### src/rtl/cpu_pkg.sv
// rtl/cpu_pkg.sv - shared micro-state numbers and ALU opcodes for the RISC control path
package cpu_pkg;

    localparam int ST_W = 6;

    typedef enum logic [ST_W-1:0] {
        S_RESET   = 6'd0,
        S_FETCH1  = 6'd1,
        S_FETCH2  = 6'd2,
        S_FETCH3  = 6'd3,
        S_DECODE  = 6'd4,
        S_ADD_RR  = 6'd10,
        S_ADD_SH  = 6'd11,
        S_ADD_IMM = 6'd12,
        S_CMP     = 6'd13,
        S_MOV     = 6'd14,
        S_LDR1    = 6'd20,
        S_LDR2    = 6'd21,
        S_LDR3    = 6'd22,
        S_STR1    = 6'd25,
        S_STR2    = 6'd26,
        S_STR3    = 6'd27,
        S_BEQ     = 6'd30,
        S_BTAKEN  = 6'd31
    } state_t;

    localparam logic [3:0] ALU_NOP   = 4'b0000;
    localparam logic [3:0] ALU_ADD   = 4'b0100;
    localparam logic [3:0] ALU_SUB   = 4'b1010;
    localparam logic [3:0] ALU_PASSB = 4'b1101;

    // Execute entry points the encoder is allowed to hand to DECODE.
    function automatic logic is_dispatch_target(input logic [ST_W-1:0] s);
        case (s)
            S_ADD_RR, S_ADD_SH, S_ADD_IMM, S_CMP, S_MOV,
            S_LDR1, S_STR1, S_BEQ: is_dispatch_target = 1'b1;
            default:               is_dispatch_target = 1'b0;
        endcase
    endfunction

    function automatic logic is_wait_state(input state_t s);
        is_wait_state = (s == S_FETCH3) || (s == S_LDR2) || (s == S_STR3);
    endfunction

endpackage

### src/rtl/moc_watchdog.sv
// rtl/moc_watchdog.sv - counts memory wait cycles and flags an abandoned access
module moc_watchdog #(
    parameter int MOC_TIMEOUT = 16
) (
    input  logic clk,
    input  logic rst,
    input  logic in_wait,
    input  logic moc,
    output logic expired
);

    localparam int CNT_W = (MOC_TIMEOUT > 1) ? $clog2(MOC_TIMEOUT) : 1;
    localparam logic [CNT_W-1:0] TERM = CNT_W'(MOC_TIMEOUT - 1);

    logic [CNT_W-1:0] cnt_q;
    logic [CNT_W-1:0] cnt_d;

    // Outside a wait state the count sits at zero, so every wait starts fresh;
    // a moc on the terminal cycle suppresses the expiry.
    always_comb begin
        expired = in_wait && !moc && (cnt_q == TERM);
        cnt_d   = '0;
        if (in_wait && !moc && !expired) begin
            cnt_d = cnt_q + 1'b1;
        end
    end

    always_ff @(posedge clk or posedge rst) begin
        if (rst) begin
            cnt_q <= '0;
        end else begin
            cnt_q <= cnt_d;
        end
    end

endmodule

### src/rtl/control_sequencer.sv
// rtl/control_sequencer.sv - hardwired fetch/decode/execute sequencer driving datapath strobes
module control_sequencer #(
    parameter int MOC_TIMEOUT = 16,
    parameter int ST_W        = cpu_pkg::ST_W
) (
    input  logic            clk,
    input  logic            reset,
    input  logic [ST_W-1:0] enc_state,
    input  logic            moc,
    input  logic            cond_true,
    output logic [ST_W-1:0] state,
    output logic            mar_ld,
    output logic            mdr_ld,
    output logic            ir_ld,
    output logic            pc_ld,
    output logic            rf_ld,
    output logic            flags_ld,
    output logic            pc_inc,
    output logic [3:0]      alu_op,
    output logic            mem_en,
    output logic            mem_rw,
    output logic            mem_err
);

    import cpu_pkg::*;

    state_t state_q;
    state_t state_d;
    logic   in_wait;
    logic   expired;

    assign in_wait = is_wait_state(state_q);
    assign state   = state_q;
    assign mem_err = expired;

    moc_watchdog #(
        .MOC_TIMEOUT(MOC_TIMEOUT)
    ) u_watchdog (
        .clk     (clk),
        .rst     (reset),
        .in_wait (in_wait),
        .moc     (moc),
        .expired (expired)
    );

    always_ff @(posedge clk or posedge reset) begin
        if (reset) begin
            state_q <= S_RESET;
        end else begin
            state_q <= state_d;
        end
    end

    // Strobes decode from the state register; only the MDR/IR captures are
    // qualified by moc so they land on the cycle the read data is valid.
    always_comb begin
        state_d  = S_RESET;
        mar_ld   = 1'b0;
        mdr_ld   = 1'b0;
        ir_ld    = 1'b0;
        pc_ld    = 1'b0;
        rf_ld    = 1'b0;
        flags_ld = 1'b0;
        pc_inc   = 1'b0;
        alu_op   = ALU_NOP;
        mem_en   = 1'b0;
        mem_rw   = 1'b0;

        case (state_q)
            S_RESET: begin
                state_d = S_FETCH1;
            end
            S_FETCH1: begin
                mar_ld  = 1'b1;
                state_d = S_FETCH2;
            end
            S_FETCH2: begin
                pc_ld   = 1'b1;
                pc_inc  = 1'b1;
                mem_en  = 1'b1;
                mem_rw  = 1'b1;
                state_d = S_FETCH3;
            end
            S_FETCH3: begin
                mem_en = 1'b1;
                mem_rw = 1'b1;
                if (moc) begin
                    mdr_ld  = 1'b1;
                    ir_ld   = 1'b1;
                    state_d = S_DECODE;
                end else if (expired) begin
                    state_d = S_FETCH1;
                end else begin
                    state_d = S_FETCH3;
                end
            end
            S_DECODE: begin
                if (is_dispatch_target(enc_state)) begin
                    state_d = state_t'(enc_state);
                end else begin
                    state_d = S_FETCH1;
                end
            end
            S_ADD_RR, S_ADD_SH, S_ADD_IMM: begin
                rf_ld   = 1'b1;
                alu_op  = ALU_ADD;
                state_d = S_FETCH1;
            end
            S_CMP: begin
                flags_ld = 1'b1;
                alu_op   = ALU_SUB;
                state_d  = S_FETCH1;
            end
            S_MOV: begin
                rf_ld   = 1'b1;
                alu_op  = ALU_PASSB;
                state_d = S_FETCH1;
            end
            S_LDR1: begin
                mar_ld  = 1'b1;
                alu_op  = ALU_ADD;
                state_d = S_LDR2;
            end
            S_LDR2: begin
                mem_en = 1'b1;
                mem_rw = 1'b1;
                if (moc) begin
                    mdr_ld  = 1'b1;
                    state_d = S_LDR3;
                end else if (expired) begin
                    state_d = S_FETCH1;
                end else begin
                    state_d = S_LDR2;
                end
            end
            S_LDR3: begin
                rf_ld   = 1'b1;
                alu_op  = ALU_PASSB;
                state_d = S_FETCH1;
            end
            S_STR1: begin
                mar_ld  = 1'b1;
                alu_op  = ALU_ADD;
                state_d = S_STR2;
            end
            S_STR2: begin
                mdr_ld  = 1'b1;
                state_d = S_STR3;
            end
            S_STR3: begin
                mem_en = 1'b1;
                mem_rw = 1'b0;
                if (moc || expired) begin
                    state_d = S_FETCH1;
                end else begin
                    state_d = S_STR3;
                end
            end
            S_BEQ: begin
                state_d = cond_true ? S_BTAKEN : S_FETCH1;
            end
            S_BTAKEN: begin
                pc_ld   = 1'b1;
                pc_inc  = 1'b0;
                alu_op  = ALU_ADD;
                state_d = S_FETCH1;
            end
            default: begin
                state_d = S_RESET;
            end
        endcase
    end

endmodule

### config.mk
export PLATFORM = asap7
export DESIGN_NAME = control_sequencer
export DESIGN_NICKNAME = d
export VERILOG_FILES = /design/src/rtl/cpu_pkg.sv /design/src/rtl/moc_watchdog.sv /design/src/rtl/control_sequencer.sv
export SDC_FILE = /design/constraint.sdc
export NUM_CORES = 1
export LEC_CHECK = 0
export BUFFER_PORTS_ARGS = -buffer_cell BUFx2_ASAP7_75t_R
export CAP_MARGIN = 20
export CORE_UTILIZATION = 43
export CORNER = TC
export CTS_CLUSTER_DIAMETER = 40
export CTS_CLUSTER_SIZE = 8
export DETAILED_ROUTE_END_ITERATION = 7
export PLACE_DENSITY = 0.68
export SYNTH_ARGS = -nofsm -noshare
export SYNTH_HDL_FRONTEND = slang
export SYNTH_SLANG_ARGS = --single-unit
### constraint.sdc
# times in ps, capacitances in fF
create_clock -name clk -period 420 [get_ports clk]
set_input_delay 21 -clock clk [delete_from_list [all_inputs] [get_ports clk]]
set_output_delay 21 -clock clk [all_outputs]
set_load 2 [all_outputs]
# Word-level counts from Yosys, hierarchy flattened
# Memory sizes are Yosys's and may differ from the RTL's.
# Index checks and enable logic that the tools add are counted.
[word_totals] word_cells=62 out_inout_bits=20 rom_bits=32 memories=1 inputBits=10 ff_bits=10
[mem_list] name="(no name shown)" words=32 width=1 read_ports=1 rd_ports_with_merged_regs=0 write_ports=0 line="cpu_pkg.sv:34" source="case (s)"
[classes] n_eq_ne=18 addsub=1 muxes=22 reduce_logical=18
[ops] cell="one-hot mux 6 bit (11 select lines)" count=1
[ops] cell="equality test 6 x 5 -> 1 bit (second input constant)" count=8
[ops] cell="equality test 6 x 4 -> 1 bit (second input constant)" count=5
[ops] cell="2-to-1 mux 5 bit" count=4
[ops] cell="equality test 6 x 2 -> 1 bit (second input constant)" count=2
[ops] cell="one-hot mux 4 bit (3 select lines)" count=1
[ops] cell="2-to-1 mux 1 bit" count=11
[ops] cell="OR reduction 8 bit" count=1
[ops] cell="equality test 6 x 1 -> 1 bit (second input constant)" count=1
[ops] cell="equality test 6 x 3 -> 1 bit (second input constant)" count=1
[ops] cell="zero test 6 bit" count=1
[ops] cell="2-to-1 mux 6 bit" count=1
[ops] cell="OR reduction 2 bit" count=3
[ops] cell="OR reduction 3 bit" count=2
[ops] cell="OR reduction 6 bit" count=1
[ops] cell="OR reduction 5 bit" count=1
[ops] cell="adder 4 x 1 -> 4 bit (second input constant)" count=1
[ops] cell="equality test 4 bit (second input constant)" count=1
[ops] cell="2-to-1 mux 4 bit" count=1
[ops] cell="OR reduction 4 bit" count=1
[ops] cell="logical AND 1 bit" count=3
[ops] cell="logical OR 1 bit" count=3
[ops] cell="2-to-1 mux 3 bit" count=1
[ops] cell="zero test 1 bit" count=2
[ops] cell="2 further kinds" count=2

# Logic depth before layout (Yosys ltp)
[logic_depth] depth_word=8 mapped_depth=6 mapped_depth_nobuf=5

# Cells and area by module
# From an unflattened synthesis, not the netlist that was laid out.
[hier_totals] hier_cells=133 area_unflattened_um2=14.755
[modules_own_cells] module="control_sequencer" cells_each=114 seq_area_each_um2=1.895 area_each_um2=11.941 n_inst=1
[modules_own_cells] module="moc_watchdog" cells_each=19 seq_area_each_um2=1.516 area_each_um2=2.814 n_inst=1

# Worst setup path before layout
# No wires, ideal clock.
[synth_timing] path_kind="register to register" startpoint="reg state_q[3] (netlist: state[3])" endpoint="reg state_q[1] (netlist: state[1])" path_stages_with_launch=6 n_path_buf=0 arrival_time_ps=222.2 path_slack_ps=177.4 required_ps=399.5 setup_time_ps=20.5 period_less_slack_ps=242.6 path_cell_list="DFFASRHQNx1 -> AND2x2 -> OA211x2 -> OA211x2 -> NAND2x1 -> AO221x2"
[synth_via] elab_chain_cells=8 word_cells_on_any_way=28 classes_between="17 x eq/ne; 4 x mux; 7 x reduce/logical"
[synth_rtl] element="start: declaration" line="control_sequencer.sv:27" source="state_t state_q;"
[synth_rtl] element="start signal: assignment" line="control_sequencer.sv:50" source="state_q <= state_d;"
[synth_rtl] element="equality test 6 x 2 -> 1 bit / equality test 6 x 5 -> 1 bit (equally long branches)" line="cpu_pkg.sv:42, control_sequencer.sv:69"
[synth_rtl] element="logical OR 1 bit (2 in series)" line="cpu_pkg.sv:42" source="is_wait_state = (s == S_FETCH3) || (s == S_LDR2) || (s == S_STR3);"
[synth_rtl] element="logical AND 1 bit (2 in series)" line="moc_watchdog.sv:21" source="expired = in_wait && !moc && (cnt_q == TERM);"
[synth_rtl] element="2-to-1 mux 2 bit / logical OR 1 bit (equally long branches)" line="control_sequencer.sv:91, control_sequencer.sv:153"
[synth_rtl] element="2-to-1 mux 3 bit / 2-to-1 mux 5 bit (equally long branches)" line="control_sequencer.sv:87, control_sequencer.sv:153"
[synth_rtl] element="one-hot mux 6 bit (11 select lines) (*)" line="control_sequencer.sv:69" source="case (state_q)"
[synth_rtl] element="net state_d[1]" line="control_sequencer.sv:28" source="state_t state_d;"
# Mark *: on every way through the listed nets, which the timed path passes. The rest lies on a longest branch.

# Worst setup path in the final report
[layout_timing] startpoint="reg state_q[4] (netlist: state[4])" endpoint="out mem_err"
[layout_via] elab_chain_cells=5 word_cells_on_any_way=7 classes_between="3 x eq/ne; 4 x reduce/logical"
[layout_rtl] element="equality test 6 x 2 -> 1 bit / equality test 6 x 5 -> 1 bit (equally long branches)" line="cpu_pkg.sv:42"
[layout_rtl] element="logical OR 1 bit" line="cpu_pkg.sv:42"
[layout_rtl] element="logical OR 1 bit (*)" line="cpu_pkg.sv:42"
[layout_rtl] element="logical AND 1 bit (*) (2 in series)" line="moc_watchdog.sv:21"
[layout_rtl] element="end: declaration" line="control_sequencer.sv:22" source="output logic mem_err"
# Mark *: on every way between the ends. The rest lies on a longest branch, timed or not.

==> flow_metrics.py <==
metrics = {
    "run_status": {
        "status": "complete, no violations",
    },
    "timing": {
        "worst_pin_slew_ps": 143,
        "rsz0062_at_grt": "no",
        "slew_headroom": 0.552,
        "fin_crit_sh": 0.807,
        "skew_ps": 2.33,
        "hold_viol": 0,
        "setup_tns_ps": 0,
        "holdWs_ps": 12.3,
        "max_freq_mhz": 2950,
        "slew_viol_final": 0,
        "fin_crit_ps": 339,
        "setup_viol": 0,
    },
    "global_routing": {
        "grt_first_pass_wirelength_um": 505,
        "grt_start_max_net_pins": 17,
        "grt_pass1_vias": 1222,
        "overflow": 0,
        "grtUsageTotal": 0.0646,
    },
    "logic_synthesis": {
        "syn_avg_cell_area_sq_um": 0.116,
        "yosys.area_share.simple": 0.328,
        "ys_seq_area_frac": 0.239,
        "ys_types": 34,
        "netlist_area_sq_um": 14.3,
        "synthTopCellsByCount": "13 x AND2x2, 13 x INVx1, 12 x AO21x1",
        "synth_top_area_share": 0.239,
        "synth_comb_area_leader": "simple AND/OR/NAND/NOR gates",
        "synthCells": 123,
        "yosys_warnings": 1,
        "synthXorXnorAreaFrac": 0.0337,
        "synth-compound-area-share": 0.257,
        "yosys.area_share.adder": 0,
        "synth_ff_type": "DFFASRHQNx1",
        "ys_ff_latch": 9,
        "ys_top_cells_by_area": "DFFASRHQNx1 24%, AND2x2 8.0%, AO21x1 7.4%",
        "async_flop_share": 1.00,
        "synth_largest_area_cell": "DFFASRHQNx1",
    },
    "pwr": {
        "power_density_nw_per_um2": 9950,
        "p_total_w": 0.000170,
        "power_leakage_nw": 13.8,
        "vdd_drop_max_v": 0.00454,
    },
    "worst_setup_path": {
        "worst-path-buf-inv": 2,
        "path_class": "reg2out",
        "worstSetupStartpointType": "register",
        "cp.required_ps": 399,
        "crit_path_end_kind": "output port",
        "crit_family": "flip-flops",
        "cp_slowest_cell": "DFFASRHQNx1",
        "cpPeakStageDelay_ps": 119,
        "worst_path_most_repeated_cell": "OA211x2",
        "worstPathArrival_ps": 318,
        "path_cells": "NOR2x2, OA211x2, OA211x2, NAND2x1, INVx1, BUFx2",
        "cp_max_fo": 16,
    },
    "detailed_routing": {
        "postRouteAntennaNets": 0,
        "wire_per_inst_um": 1.52,
        "vias": 1264,
        "drt_iter0_markers": 53,
        "dr.pass1.iters": 2,
        "wl_um": 297,
        "drc_errors": 0,
        "vias_per_cell": 6.45,
    },
    "final_layout": {
        "drive_gt1_frac": 0.461,
        "layout.nets": 165,
        "diodes": 0,
        "num-fill-cells": 210,
        "final_cells": 196,
        "synthToLayoutAreaGrowth_pct": 19.7,
    },
    "floorplan": {
        "die_area_sq_um": 60.2,
        "die_height_um": 7.76,
        "start_util": 0.440,
        "io_pins": 30,
        "core-area_sq_um": 32.5,
        "fp-row-count": 21,
        "die_x_um": 7.76,
    },
    "cts": {
        "cts_buffer_depth": 2,
        "clk_pin_slew_worst_paths_ps": 18,
        "cts_setup_buffers": 0,
        "clockRootBuffer": "BUFx2",
        "clk_latency_ps": 39,
        "cts.sinks": 9,
        "ctsResizeCount": 0,
        "hold_buffers": 1,
        "numCtsBuffers": 3,
        "htree_num_levels": 1,
        "tritoncts": "built",
    },
    "place": {
        "dp_hpwl_um": 241,
        "io_buffers": 28,
        "dpl.cell_count": 191,
        "place_congestion": 0.486,
    },
    "worst_hold_path": {
        "hp-class": "in2async",
    },
    "job": {
        "drv_cap": 0,
    },
}
through the flow:
stage	util	cell area, sq um	setup WS, ps
global route	0.527	17.1	67.3
finish	0.527	17.1	81.1
CTS	0.527	17.1	79.0
floorplan	-	14.6	177
detailed placement	0.515	16.7	125
global placement	0.515	16.7	128
worst register-to-register path, delay by kind of cell (launching register included):
kind               cells  stage delay [ps]
DFF                    1              119
AOI/OAI and AO/OA      3              106
and+or+nand+nor        2               53
power by group:
part	leakage (nW)	switching (W)	internal [W]
sequential	1.36	0.0000166	0.0000255
clock	0.273	0.00000876	0.00000961
combinational	12.1	0.0000499	0.0000597
routing by layer:
layer  global-route usage  up-vias  wire, um  part of all wire
M1                      -      487         -                 -
M2                  0.123      677        95              0.32
M3                  0.144       75       155              0.52
M4                 0.0175       25        25             0.084
M5                 0.0298        0        20             0.067
M6                      0        0         0                 0
M7                      0        -         0                 0
state kept, by name, indices dropped and copies added, names as in the netlist:
| signal | count |
|---|---|
| u_watchdog.cnt_q | 4 |
| state | 5 |
placed cells by master, fill, tap and decap left out, types with 2 or more instances in the layout:
| cell | instances |
|---|---|
| BUFx2 | 33 |
| INVx1 | 13 |
| AND2x2 | 13 |
| AO21x1 | 12 |
| AND3x1 | 10 |
| DFFASRHQNx1 | 9 |
| TIEHIx1 | 9 |
| AND4x1 | 6 |
| OA211x2 | 6 |
| OR4x1 | 4 |
| NAND2x1 | 4 |
| OR3x1 | 4 |
| OA21x2 | 4 |
| XOR2x2 | 3 |
| OAI21x1 | 3 |
| AO32x1 | 3 |
| INVx2 | 2 |
| AND4x2 | 2 |
| OR2x2 | 2 |
| NOR2x1 | 2 |
cell families (layout without fill, tap and decap cells):
kind of cell / Yosys count / after routing
AND/OR/NAND/NOR: 50 / 50
buffers and inverters: 26 / 49
other: 2 / 10
flip-flops: 9 / 9
XOR/XNOR: 3 / 3
AO/OA/AOI/OAI: 33 / 33
layout make-up:
| class | count | area, sq um | share of cell area |
|---|---|---|---|
| multi-input cells | 86 | 8.84 | 0.517 |
| flip-flops and latches | 9 | 3.41 | 0.200 |
| repair buffers | 29 | 2.11 | 0.124 |
| well taps | 42 | 1.22 | 0.0717 |
| inverters | 16 | 0.773 | 0.0452 |
| tie cells | 10 | 0.437 | 0.0256 |
| clock buffers | 4 | 0.292 | 0.0171 |
worst paths after layout:
path                                startpoint                  end  slack (ps)  cells after the start
max reg2reg                           state[4]             state[1]         125                      5
max                                   state[4]              mem_err          81                      6
min reg2reg                u_watchdog.cnt_q[3]  u_watchdog.cnt_q[3]          71                      2
min in group clk                  enc_state[3]             state[3]          15                      2
max in group asynchronous                reset             state[3]         388                      3
min                                      reset             state[2]          12                      3
No activity file was read; power rests on OpenSTA's default activity.
